### config.mk
export PLATFORM = ihp-sg13g2
export DESIGN_NAME = timestamp_capture_flat
export DESIGN_NICKNAME = d
export VERILOG_FILES = /design/src/rtl/timestamp_capture_if.sv /design/src/rtl/timestamp_capture.sv /design/src/flat_wrapper.sv
export SDC_FILE = /design/constraint.sdc
export NUM_CORES = 1
export LEC_CHECK = 0
export BUFFER_PORTS_ARGS = -buffer_cell sg13g2_buf_1
export CAP_MARGIN = 20
export CORE_ASPECT_RATIO = 0.5
export CORE_UTILIZATION = 55
export CTS_BUF_LIST = sg13g2_buf_4 sg13g2_buf_8
export CTS_CLUSTER_DIAMETER = 120
export DETAILED_ROUTE_END_ITERATION = 16
export PLACE_DENSITY = 0.91
export SYNTH_ARGS = -nofsm -noshare
export SYNTH_HDL_FRONTEND = slang
export SYNTH_SLANG_ARGS = --single-unit
### constraint.sdc
create_clock -name clk -period 1.4 [get_ports clk]
set_clock_uncertainty 0.1 [all_clocks]
set_input_delay 0.14 -clock clk [delete_from_list [all_inputs] [get_ports clk]]
set_output_delay 0.14 -clock clk [all_outputs]
set_load 0.01 [all_outputs]
### src/rtl/timestamp_capture_if.sv
`default_nettype none
// ============================================================================
// Module   : timestamp_capture_if
// Brief    : Avalon-MM slave register bus for timestamp_capture.
// Revision : 1.0 - initial release
// ============================================================================
interface timestamp_capture_if;
  logic [3:0]  address;
  logic        read;
  logic        write;
  logic [31:0] writedata;
  logic [31:0] readdata;

  modport master (
    output address,
    output read,
    output write,
    output writedata,
    input  readdata
  );

  modport slave (
    input  address,
    input  read,
    input  write,
    input  writedata,
    output readdata
  );
endinterface : timestamp_capture_if
`default_nettype wire

### src/rtl/timestamp_capture.sv
`default_nettype none
// ============================================================================
// Module   : timestamp_capture
// Brief    : Captures count_in on edges of an async event into a FIFO read
//            over Avalon-MM. Optional macro TSCAP_IRQ_EN adds the irq output.
// Revision : 1.0 - initial release
// ============================================================================
module timestamp_capture #(
  parameter int DEPTH = 8
) (
  input  logic        clk,
  input  logic        reset_n,
  input  logic [31:0] count_in,
  input  logic        event_in,
  timestamp_capture_if.slave bus
`ifdef TSCAP_IRQ_EN
  ,
  output logic        irq
`endif
);

  localparam int             c_aw         = (DEPTH > 2) ? $clog2(DEPTH) : 1;
  localparam logic [c_aw:0]  c_full       = (c_aw + 1)'(DEPTH);
  localparam logic [3:0]     c_addr_data  = 4'd0;
  localparam logic [3:0]     c_addr_stat  = 4'd1;
  localparam logic [3:0]     c_addr_ctrl  = 4'd2;
  localparam logic [3:0]     c_addr_clear = 4'd3;

  logic              r_sync1;
  logic              r_sync2;
  logic              r_edge_q;
  logic              r_enable;
  logic              r_edge_sel;
  logic              r_overflow;
  logic [c_aw-1:0]   r_wptr;
  logic [c_aw-1:0]   r_rptr;
  logic [c_aw:0]     r_count;
  logic [31:0]       r_mem [DEPTH];

  logic              w_irq_en;
  logic              w_empty;
  logic              w_full;
  logic              w_edge;
  logic              w_push_req;
  logic              w_pop;
  logic              w_clear;
  logic              w_push;
  logic              w_ovf_set;
  logic [7:0]        w_occ;
  logic [31:0]       w_status;
  logic [31:0]       w_control;
  logic [31:0]       w_readdata;
  logic              w_unused;

  // Edge detector runs every cycle so toggling enable never fabricates an edge.
  always_ff @(posedge clk or negedge reset_n) begin
    if (!reset_n) begin
      r_sync1  <= 1'b0;
      r_sync2  <= 1'b0;
      r_edge_q <= 1'b0;
    end else begin
      r_sync1  <= event_in;
      r_sync2  <= r_sync1;
      r_edge_q <= r_sync2;
    end
  end

  assign w_edge     = r_edge_sel ? (~r_sync2 & r_edge_q) : (r_sync2 & ~r_edge_q);
  assign w_push_req = r_enable & w_edge;
  assign w_empty    = (r_count == '0);
  assign w_full     = (r_count == c_full);
  assign w_pop      = bus.read  & (bus.address == c_addr_data) & ~w_empty;
  assign w_clear    = bus.write & (bus.address == c_addr_clear);
  // A same-cycle pop frees a slot, so a full FIFO still accepts the push.
  assign w_push     = w_push_req & ~w_clear & (~w_full | w_pop);
  assign w_ovf_set  = w_push_req & ~w_clear & w_full & ~w_pop;

  always_ff @(posedge clk or negedge reset_n) begin
    if (!reset_n) begin
      r_enable   <= 1'b0;
      r_edge_sel <= 1'b0;
    end else if (bus.write && bus.address == c_addr_ctrl) begin
      r_enable   <= bus.writedata[0];
      r_edge_sel <= bus.writedata[1];
    end
  end

`ifdef TSCAP_IRQ_EN
  logic r_irq_en;
  logic r_irq;

  always_ff @(posedge clk or negedge reset_n) begin
    if (!reset_n) begin
      r_irq_en <= 1'b0;
      r_irq    <= 1'b0;
    end else begin
      if (bus.write && bus.address == c_addr_ctrl)
        r_irq_en <= bus.writedata[2];
      r_irq <= r_irq_en & (~w_empty | r_overflow);
    end
  end

  assign w_irq_en = r_irq_en;
  assign irq      = r_irq;
`else
  assign w_irq_en = 1'b0;
`endif

  always_ff @(posedge clk or negedge reset_n) begin
    if (!reset_n) begin
      r_wptr     <= '0;
      r_rptr     <= '0;
      r_count    <= '0;
      r_overflow <= 1'b0;
    end else if (w_clear) begin
      r_wptr     <= '0;
      r_rptr     <= '0;
      r_count    <= '0;
      r_overflow <= 1'b0;
    end else begin
      if (w_push)
        r_wptr <= r_wptr + 1'b1;
      if (w_pop)
        r_rptr <= r_rptr + 1'b1;
      if (w_push && !w_pop)
        r_count <= r_count + 1'b1;
      else if (w_pop && !w_push)
        r_count <= r_count - 1'b1;
      if (w_ovf_set)
        r_overflow <= 1'b1;
    end
  end

  // Storage is not reset; the pointers alone define valid contents.
  always_ff @(posedge clk) begin
    if (w_push)
      r_mem[r_wptr] <= count_in;
  end

  assign w_occ     = 8'(r_count);
  assign w_status  = {16'd0, w_occ, 5'd0, r_overflow, w_full, w_empty};
  assign w_control = {29'd0, w_irq_en, r_edge_sel, r_enable};

  always_comb begin
    w_readdata = 32'd0;
    if (bus.read) begin
      case (bus.address)
        c_addr_data: w_readdata = w_empty ? 32'd0 : r_mem[r_rptr];
        c_addr_stat: w_readdata = w_status;
        c_addr_ctrl: w_readdata = w_control;
        default:     w_readdata = 32'd0;
      endcase
    end
  end

  assign bus.readdata = w_readdata;
  assign w_unused     = ^bus.writedata[31:2];

endmodule : timestamp_capture
`default_nettype wire
### src/flat_wrapper.sv
// flat-port wrapper written by rule: the top's interface ports become plain ports
module timestamp_capture_flat 
#(
  parameter int DEPTH = 8
)
  (clk, reset_n, count_in, event_in, bus_address, bus_read, bus_write, bus_writedata, bus_readdata);
  timestamp_capture_if bus_i ();
  input  logic clk;
  input  logic reset_n;
  input  logic [31:0] count_in;
  input  logic event_in;
  input wire logic [$bits(bus_i.address)-1:0] bus_address;
  input wire logic [$bits(bus_i.read)-1:0] bus_read;
  input wire logic [$bits(bus_i.write)-1:0] bus_write;
  input wire logic [$bits(bus_i.writedata)-1:0] bus_writedata;
  output wire logic [$bits(bus_i.readdata)-1:0] bus_readdata;
  assign bus_i.address = bus_address;
  assign bus_i.read = bus_read;
  assign bus_i.write = bus_write;
  assign bus_i.writedata = bus_writedata;
  assign bus_readdata = bus_i.readdata;
  timestamp_capture #(.DEPTH(DEPTH)) u_core (.clk(clk), .reset_n(reset_n), .count_in(count_in), .event_in(event_in), .bus(bus_i));
endmodule
==> flow_summary_export.csv, run 1 <==
group,metric,value,unit
synthesis,syn_area,23900,µm²
synthesis,yosysTopAreaCellShare,55.8,%
global_routing,grt_pass1_wl,82700,µm
drt,route.vias.total,10300,
sta,layout_setup_ws,-0.414,ns
final_layout,design_area,30300,µm²
placement,io_buffers,74,
placement,finalWeightedCongestion,0.445,
drt,postRouteAntennaNets,0,
synthesis,synth_top_flop_cell,"dfrbpq_1",
critical_path,required,1.46,ns
power_and_ir_drop,p_int,0.0229,W
floorplan,fp.dieH,182,µm
synthesis,avgSynthCellArea,27.0,µm²
floorplan,top_level_ports,105,
drt,vias_per_cell,7.70,
global_routing,grt_max_degree,9,
run_status,violations,"negative setup slack",
cts,cts_max_path_buffers,3,
sta,fin_crit,1.81,ns
power_and_ir_drop,p_leak,1090,nW
cts,htreeDepth,3,
drt,totalWireLength,65000,µm
synthesis,seq_area_frac_synth,55.8,%
drt,drtPass1Iterations,5,
sta,finalCritPeriodShare,130,%
global_routing,grt_pass1_vias,9689,
floorplan,num_rows,38,
critical_path,crit_fanout,7,
cts,clock-sinks,272,
global_routing,grtUsagemetal4,1.36,%
final_layout,layout.cells.non_filler,1337,
power_and_ir_drop,switching_share,23.6,%
min_path,min_path_type,"input pin to register",
cts,numCtsBuffers,43,
floorplan,n_tap_cell,0,
global_routing,grt_use_total,12.0,%
power_and_ir_drop,powerDensity,988,nW/µm²
final_layout,antennaDiodeCount,0,
sta,timing_hold_violations_final,0,
drt,wl_per_cell,48.6,µm
global_routing,grt-ovfl-total,0,
floorplan,initial_core_util,56.5,%
global_routing,gr-max-usage-layer,"Metal2",
run_status,outcome,"finished, violations left",
critical_path,end_kind,"register",
cts,cts_tree,"done",
critical_path,start_kind,"register",
sta,finalSetupViolations,290,
critical_path,r2r.worst_path.cells,9,
floorplan,dieArea,60100,µm²
power_and_ir_drop,power_switching,0.00705,W
power_and_ir_drop,pwr-share-clk,16.1,%
sta,slew_viol_final,0,
sta,maxSlewHeadroom,85.7,%
placement,pre_cts_slack,-0.250,ns
cts,clk_latency,0.29,ns
final_layout,drive_gt1_share,19.4,%
global_routing,use_metal3,16.2,%
synthesis,netlist_top_cells_count,"dfrbpq_1, mux2_1, mux4_1",
sta,drv_fanout,0,
synthesis,yosys_register_bits,272,
floorplan,core_area,42300,µm²
placement,dpl_cell_area,26300,µm²
synthesis,synth_most_common_cell,"dfrbpq_1",
global_routing,antenna_found_initial,0,
cts,cts_root_buf,"buf_8",
job,maxCapViolCount,0,
synthesis,synthTopCellsByArea,"dfrbpq_1, mux2_1, mux4_1",
placement,hpwl,29300,µm
synthesis,yosysUniqueCellTypes,32,
sta,fmaxAchievable,551,MHz
final_layout,fin_util,71.7,%
synthesis,netlist_instances,883,
global_routing,grtUsagemetal2,32.3,%
drt,first_iter_violations,1155,
power_and_ir_drop,vdd_drop_max,12900,µV
floorplan,die_x,330,µm
cts,clk_pin_slew_worst_paths,0.04,ns
synthesis,yosysTopAreaCell,"dfrbpq_1",
drt,remaining_drc_errors,0,
final_layout,n_fill_cell,1331,
critical_path,cp.arrival,1.87,ns
power_and_ir_drop,combPwrFrac,29.2,%
sta,worst_pin_slew,0.358,ns
power_and_ir_drop,seq_power_share,54.6,%
final_layout,fin_nets,1406,
sta,holdWs,0.0489,ns
final_layout,synthToLayoutAreaGrowth,26.9,%
critical_path,criticalPathCategory,"register to register",
placement,placedCellCount,1231,
sta,rsz0062_at_grt,"true",
synthesis,ys_warn_count,1,
min_path,min_delay_path_depth,2,
==> stage by stage <==
stage	total power [W]	TNS (ns)
floorplan	0.0208	0
global placement	0.0219	-21.93
detailed placement	0.0223	-33.62
CTS	0.0279	-11.29
global route	0.0305	-98.25
finish	0.0299	-80.22
==> flip-flops by register name, indices dropped and copies added, names as in the netlist <==
register           count
u_core.r_count         4
u_core.r_edge_q        1
u_core.r_edge_sel      1
u_core.r_enable        1
u_core.r_mem         256
u_core.r_overflow      1
u_core.r_rptr          3
u_core.r_sync1         1
u_core.r_sync2         1
u_core.r_wptr          3
==> cell type report <==
type                    instances  area, µm²  share of cell area (%)
multi-input cells             501       9100                    30.0
flip-flops and latches        272      13300                    44.0
inverters                       9       49.0                   0.162
repair buffers                250       4790                    15.8
clock buffers                  49       1160                    3.82
tie cells                     256       1860                    6.13
==> timing repair <==
item | in CTS | in global routing
endpoints found under the setup margin | 280 | 295
pin swaps | 17 | 26
hold buffers | 3 | 0
endpoints found under the hold margin | 3 | 0
resized for setup | 178 | 80
setup buffers | 38 | 31
==> kinds of logic after synthesis <==
| logic type | count (synthesis) | synth area share [%] |
|---|---|---|
| other | 1 | 0.0304 |
| flip-flops | 272 | 55.8 |
| buffers and inverters | 109 | 6.97 |
| XOR/XNOR | 7 | 0.426 |
| multiplexers | 329 | 30.4 |
| AO/OA/AOI/OAI | 46 | 1.91 |
| AND/OR/NAND/NOR | 119 | 4.48 |
==> metal layers <==
layer	up-vias	share of wire [%]	wire [µm]
Metal1	4135	-	-
Metal2	5311	51	33200
Metal3	834	37	24200
Metal4	12	12	7580
Metal5	-	0.069	45
==> power by group through the flow <==
stage / registers [W] / logic, W / clock network [W]
2_1_floorplan: 0.0155 / 0.00532 / 0
3_3_place_gp: 0.0158 / 0.00612 / 0
3_5_place_dp: 0.0160 / 0.00631 / 0
4_1_cts: 0.0160 / 0.00738 / 0.00454
5_1_grt: 0.0165 / 0.00901 / 0.00502
6_report: 0.0163 / 0.00874 / 0.00483
==> layout by cell type (no fill, tap or decap), drive strengths merged, types with 2 or more instances in the layout <==
cell type,synthesis,final
mux4,64,64
xor2,2,2
or3,2,2
a21oi,33,33
nand3,10,10
xnor2,5,5
nand2b,26,26
nor3,7,7
nor4,8,8
inv,9,9
and3,2,2
a22oi,8,8
buf,100,296
a221oi,4,4
nand2,37,37
nor2,18,18
tiehi,1,256
nand4,2,2
dlygate4sd3,0,3
nor2b,4,4
dfrbpq,272,272
mux2,265,265
==> worst paths after layout <==
kind | slack [ns] | from | endpoint
setup / recovery | -0.41 | u_core.r_edge_q$_DFF_PN0_ | u_core.r_mem[2][12]$_DFFE_PP_
min in group asynchronous | 0.07 | reset_n | u_core.r_edge_q$_DFF_PN0_
hold / removal | 0.05 | count_in[10] | u_core.r_mem[6][10]$_DFFE_PP_
max in group asynchronous | 0.86 | reset_n | u_core.r_count[1]$_DFFE_PN0P_
hold reg to reg | 0.11 | u_core.r_sync1$_DFF_PN0_ | u_core.r_sync2$_DFF_PN0_
setup reg to reg | -0.41 | u_core.r_edge_q$_DFF_PN0_ | u_core.r_mem[2][12]$_DFFE_PP_
==> critical path, cell delays in order (launching register included) <==
cell and delay [ns]:
dfrbpq_2 0.21, nor2b_2 0.14, nand2_2 0.08, a221oi_1 0.21
buf_2 0.18, buf_8 0.10, nand3_1 0.23, buf_8 0.19
buf_16 0.09, mux2_1 0.16
Power figures use the tool's default switching activity.
==> inputs of run 2 (changes only) <==
- PLACE_DENSITY: 0.91 -> 0.88
- clock period: 1.4 -> 2.3 ns (I/O delays scaled with it)
==> flow_summary_export.csv, run 2 (synthesis gave the netlist of run 1 again) <==
group,metric,value,unit
run_status,outcome,"complete, no violations",
sta,slew_viol_final,0,
sta,rsz0062_at_grt,"false",
final_layout,layout_commonest_cell,"dfrbpq_1",
global_routing,grt-ovfl-total,0,
drt,remaining_drc_errors,0,
placement,finalWeightedCongestion,0.449,
min_path,min_path_type,"input pin to register",
sta,setup_tns,0,ns
sta,finalSetupViolations,0,
sta,fmaxAchievable,492,MHz
critical_path,cp_slowest_cell,"dfrbpq_1",
floorplan,die_x,330,µm
final_layout,design_area,26600,µm²
final_layout,largest-register,"u_core.r_mem",
sta,timing_hold_violations_final,0,
global_routing,antenna_found_initial,0,
critical_path,start_kind,"register",
final_layout,fin_util,62.9,%
floorplan,top_level_ports,105,
cts,cts_max_path_buffers,3,
floorplan,core_area,42300,µm²
cts,cts_root_buf,"buf_8",
sta,worst_pin_slew,0.591,ns
drt,route.vias.total,7725,
critical_path,path_cells,"buf_2 -> buf_1 -> mux4_1 -> nand2b_1 -> a21oi_1 -> buf_1",
drt,wl_per_cell,30.2,µm
final_layout,antennaDiodeCount,0,
floorplan,num_rows,38,
final_layout,n_fill_cell,1863,
final_layout,layout.cells.non_filler,1260,
placement,placedCellCount,1207,
floorplan,dieArea,60100,µm²
cts,clk_pin_slew_worst_paths,0.04,ns
critical_path,required,1.97,ns
global_routing,grt_use_total,8.28,%
drt,drtPass1Iterations,4,
sta,finalCritPeriodShare,88.3,%
placement,io_buffers,74,
cts,htreeDepth,3,
critical_path,end_kind,"output pin",
sta,fin_crit,2.03,ns
placement,pre_cts_slack,0.237,ns
power_and_ir_drop,powerDensity,603,nW/µm²
drt,postRouteAntennaNets,0,
cts,clk_latency,0.28,ns
critical_path,crit_fanout,8,
drt,totalWireLength,38100,µm
cts,cts_tree,"done",
min_path,worstHoldStart,"bus_writedata[0]",
sta,maxSlewHeadroom,76.4,%
critical_path,critPathMostFrequentCell,"buf_1",
final_layout,drive_gt1_share,6.19,%
final_layout,final_cell_mix,"dfrbpq_1, mux2_1, tiehi",
cts,cts_resized,0,
floorplan,initial_core_util,56.5,%
critical_path,cp-startpoint,"u_core.r_rptr[0]$_DFFE_PN0P_",
placement,hpwl,27800,µm
global_routing,grt_max_degree,9,
floorplan,n_tap_cell,0,
placement,dpl_cell_area,25400,µm²
critical_path,slowest_delay,0.36,ns
final_layout,synthToLayoutAreaGrowth,11.4,%
power_and_ir_drop,vdd_drop_max,8640,µV
job,maxCapViolCount,0,
final_layout,fin_nets,1329,
sta,drv_fanout,0,
global_routing,grt_pass1_vias,8512,
floorplan,fp.dieH,182,µm
final_layout,largest_reg_flops,256,
sta,layout_setup_ws,0.269,ns
critical_path,cp.arrival,1.70,ns
final_layout,largestRegisters,"u_core.r_mem x256, u_core.r_count x4",
cts,clock-sinks,272,
critical_path,criticalPathCategory,"register to output pin",
global_routing,grt_pass1_wl,59900,µm
drt,vias_per_cell,6.13,
power_and_ir_drop,p_leak,1160,nW
cts,numCtsBuffers,43,
critical_path,worstReg2RegStart,"u_core.r_enable$_DFFE_PN0P_",
drt,first_iter_violations,366,
run 2: cell count changes in the layout (fill, tap and decap cells not counted), moves of 7 or more:
cell,change
dfrbpq_1,+7
a21oi_2,-24
dfrbpq_2,-7
buf_8,-44
nand2_1,+17
nand2_2,-17
buf_1,+51
buf_16,-56
a21oi_1,+24
buf_2,-29
run 2: critical path, delay by kind of cell (launching register included):
family | cells | cell delay [ns]
buffers and inverters | 3 | 0.63
flip-flops | 1 | 0.36
multiplexers | 1 | 0.28
AO/OA/AOI/OAI | 1 | 0.09
AND/OR/NAND/NOR | 1 | 0.05
run 2: what timing repair did:
item | CTS | global route
endpoints found under the hold margin | 1 | 0
setup buffers | 0 | 3
setup endpoints to repair | 0 | 12
hold buffers | 1 | 0
run 2: per-layer routing:
metal / track usage [%] / vias to the layer above / wire, µm
Metal1: - / 3967 / -
Metal5: 0 / - / 0
Metal3: 12.6 / 153 / 15700
Metal4: 0.192 / 0 / 935
Metal2: 21.2 / 3605 / 21400
run 2: stage by stage:
step	hold slack [ns]	total power [W]
floorplan	0.0836	0.0127
global placement	0.0882	0.0131
global route	0.0165	0.0166
detailed placement	0.0879	0.0133
CTS	0.0354	0.0161
finish	0.0524	0.0160
run 2: power breakdown:
group / internal [W] / switching [W]
Combinational: 0.00241 / 0.00120
Clock: 0.00157 / 0.00118
Sequential: 0.00898 / 0.000707
run 2: worst paths after layout:
kind / end / slack [ns] / cells past startpoint
min in group asynchronous: u_core.r_sync1$_DFF_PN0_ / 0.14 / 1
max reg2reg: u_core.r_mem[6][1]$_DFFE_PP_ / 0.38 / 7
max in group asynchronous: u_core.r_count[1]$_DFFE_PN0P_ / 1.49 / 3
min reg2reg: u_core.r_sync2$_DFF_PN0_ / 0.10 / 0
min: u_core.r_enable$_DFFE_PN0P_ / 0.05 / 2
max: bus_readdata[18] / 0.27 / 6
run 2: layout make-up:
class	count	area [µm²]	area share [%]
Timing Repair Buffer	173	1330	4.99
Tie cell	256	1860	6.99
Clock buffer	49	1160	4.35
Sequential cell	272	13300	50.1
Multi-Input combinational cell	501	8880	33.4
Inverter	9	49.0	0.184
==> inputs of run 3 (changes only) <==
- ABC_AREA: default -> 1
==> flow_summary_export.csv, run 3 <==
group,metric,value,unit
synthesis,yosysTopAreaCell,"dfrbpq_1",
final_layout,fin_util,64.8,%
job,maxCapViolCount,0,
placement,hpwl,32700,µm
floorplan,dieArea,59000,µm²
sta,finalSetupViolations,0,
critical_path,criticalPathCategory,"register to output pin",
synthesis,seq_area_frac_synth,57.0,%
cts,clk_pin_slew_worst_paths,0.03,ns
drt,route.vias.total,11000,
sta,worst_pin_slew,0.492,ns
cts,cts_max_path_buffers,3,
floorplan,num_rows,38,
final_layout,layout_commonest_cell,"nand2_1",
global_routing,grt-ovfl-total,0,
sta,slew_viol_final,0,
drt,drtPass1Iterations,5,
synthesis,yosys_register_bits,272,
floorplan,initial_core_util,55.9,%
final_layout,largest_reg_flops,256,
sta,rsz0062_at_grt,"false",
floorplan,core_area,41800,µm²
placement,finalWeightedCongestion,0.457,
synthesis,synthTopCellsByArea,"dfrbpq_1, o21ai_1, nand2_1",
final_layout,final_cell_mix,"nand2_1, dfrbpq_1, o21ai_1",
final_layout,antennaDiodeCount,0,
synthesis,syn_area,23400,µm²
floorplan,fp.dieH,181,µm
drt,remaining_drc_errors,0,
critical_path,end_kind,"output pin",
critical_path,required,1.97,ns
cts,htreeDepth,3,
synthesis,ys_warn_count,1,
critical_path,cp.arrival,1.82,ns
global_routing,grt_pass1_wl,70100,µm
final_layout,largest-register,"u_core.r_mem",
synthesis,synth_top_flop_cell,"dfrbpq_1",
synthesis,yosysTopAreaCellShare,57.0,%
floorplan,die_x,326,µm
final_layout,n_fill_cell,2006,
sta,finalCritPeriodShare,93.7,%
drt,first_iter_violations,673,
power_and_ir_drop,p_leak,1070,nW
synthesis,yosysUniqueCellTypes,26,
min_path,min_delay_path_depth,3,
drt,wl_per_cell,23.8,µm
final_layout,drive_gt1_share,4.62,%
drt,totalWireLength,44300,µm
sta,drv_fanout,0,
floorplan,top_level_ports,105,
sta,setup_tns,0,ns
critical_path,start_kind,"register",
sta,timing_hold_violations_final,0,
final_layout,synthToLayoutAreaGrowth,15.9,%
global_routing,antenna_found_initial,0,
synthesis,netlist_top_cells_count,"nand2_1, dfrbpq_1, o21ai_1",
cts,numCtsBuffers,43,
sta,fin_crit,2.15,ns
global_routing,grt_max_degree,9,
cts,cts_tree,"done",
cts,cts_root_buf,"buf_8",
final_layout,fin_nets,1930,
placement,io_buffers,74,
cts,clk_latency,0.28,ns
global_routing,grt_pass1_vias,10900,
drt,postRouteAntennaNets,0,
global_routing,grt_use_total,9.56,%
run_status,outcome,"complete, no violations",
synthesis,avgSynthCellArea,16.3,µm²
floorplan,n_tap_cell,0,
critical_path,crit_fanout,7,
power_and_ir_drop,vdd_drop_max,11800,µV
sta,fmaxAchievable,464,MHz
final_layout,largestRegisters,"u_core.r_mem x256, u_core.r_count x4",
power_and_ir_drop,powerDensity,599,nW/µm²
drt,vias_per_cell,5.90,
synthesis,synth_most_common_cell,"nand2_1",
sta,maxSlewHeadroom,80.4,%
synthesis,netlist_instances,1431,
min_path,min_path_type,"input pin to register",
critical_path,r2r.worst_path.cells,11,
cts,clock-sinks,272,
cts,post-cts-setup-buffer-count,0,
run 3: cell count changes after synthesis, sizes merged, moves of 64 or more:
cell / previous run / this run
nand3: 10 / 139
mux2: 265 / 2
o21ai: 0 / 268
mux4: 64 / 0
nand2: 37 / 324
nand2b: 26 / 121
run 3: repair_timing:
| item | in CTS | in global routing |
|---|---|---|
| setup endpoints to repair | 0 | 8 |
| hold buffers | 1 | 0 |
| hold endpoints to repair | 1 | 0 |
| resized for setup | 0 | 2 |
run 3: critical path: stages (launching register included):
cell,delay [ns]
dfrbpq_1,0.22
inv_1,0.13
buf_2,0.18
buf_1,0.23
buf_1,0.18
buf_1,0.19
nand3_1,0.14
nand3_1,0.06
and3_1,0.13
buf_1,0.10
run 3: logic make-up (layout without fill, tap and decap cells):
kind of cell,Yosys count,count (layout),synth area share (%)
AO/OA/AOI/OAI,350,350,14.0
XOR/XNOR,1,1,0.0621
buffers and inverters,162,337,5.86
flip-flops,272,272,57.0
multiplexers,2,2,0.155
other,1,256,0.0311
AND/OR/NAND/NOR,643,643,22.9
run 3: worst paths after layout:
kind	start	endpoint	slack [ns]
max	u_core.r_rptr[1]$_DFFE_PN0P_	bus_readdata[25]	0.15
min	bus_writedata[0]	u_core.r_enable$_DFFE_PN0P_	0.04
max reg2reg	u_core.r_count[3]$_DFFE_PN0P_	u_core.r_mem[6][11]$_DFFE_PP_	0.24
min reg2reg	u_core.r_sync1$_DFF_PN0_	u_core.r_sync2$_DFF_PN0_	0.10
max in group asynchronous	reset_n	u_core.r_rptr[0]$_DFFE_PN0P_	1.48
min in group asynchronous	reset_n	u_core.r_count[3]$_DFFE_PN0P_	0.12
run 3: cell type report:
class                   instances  area, µm²  area share [%]
repair buffers                231       1760            6.50
multi-input cells             996       8660            32.0
flip-flops and latches        272      13300            49.2
inverters                      57        310            1.15
clock buffers                  49       1160            4.27
tie cells                     256       1860            6.86
run 3: stage by stage:
step	worst slack, ns	instance area, µm²	instances	hold slack, ns	power (W)
detailed placement	0.224	25900	1811	0.0916	0.0134
global placement	0.283	25900	1811	0.0859	0.0131
floorplan	0.840	25200	1686	0.0836	0.0124
finish	0.145	27100	1861	0.0362	0.0162
global route	0.0152	27100	1861	0.0132	0.0169
CTS	0.0753	27100	1861	0.0116	0.0161
run 3: per-layer routing:
layer,up-vias,wire length (µm),GRT usage (%)
Metal5,-,0,0
Metal4,0,2190,0.0870
Metal3,387,19400,15.4
Metal2,4995,22700,23.6
Metal1,5601,-,-
run 3: power breakdown:
part           internal, W  total (W)  switching (W)
sequential         0.00925    0.00998       0.000724
combinational      0.00144    0.00347        0.00204
clock              0.00157    0.00276        0.00119
total               0.0123     0.0162        0.00395
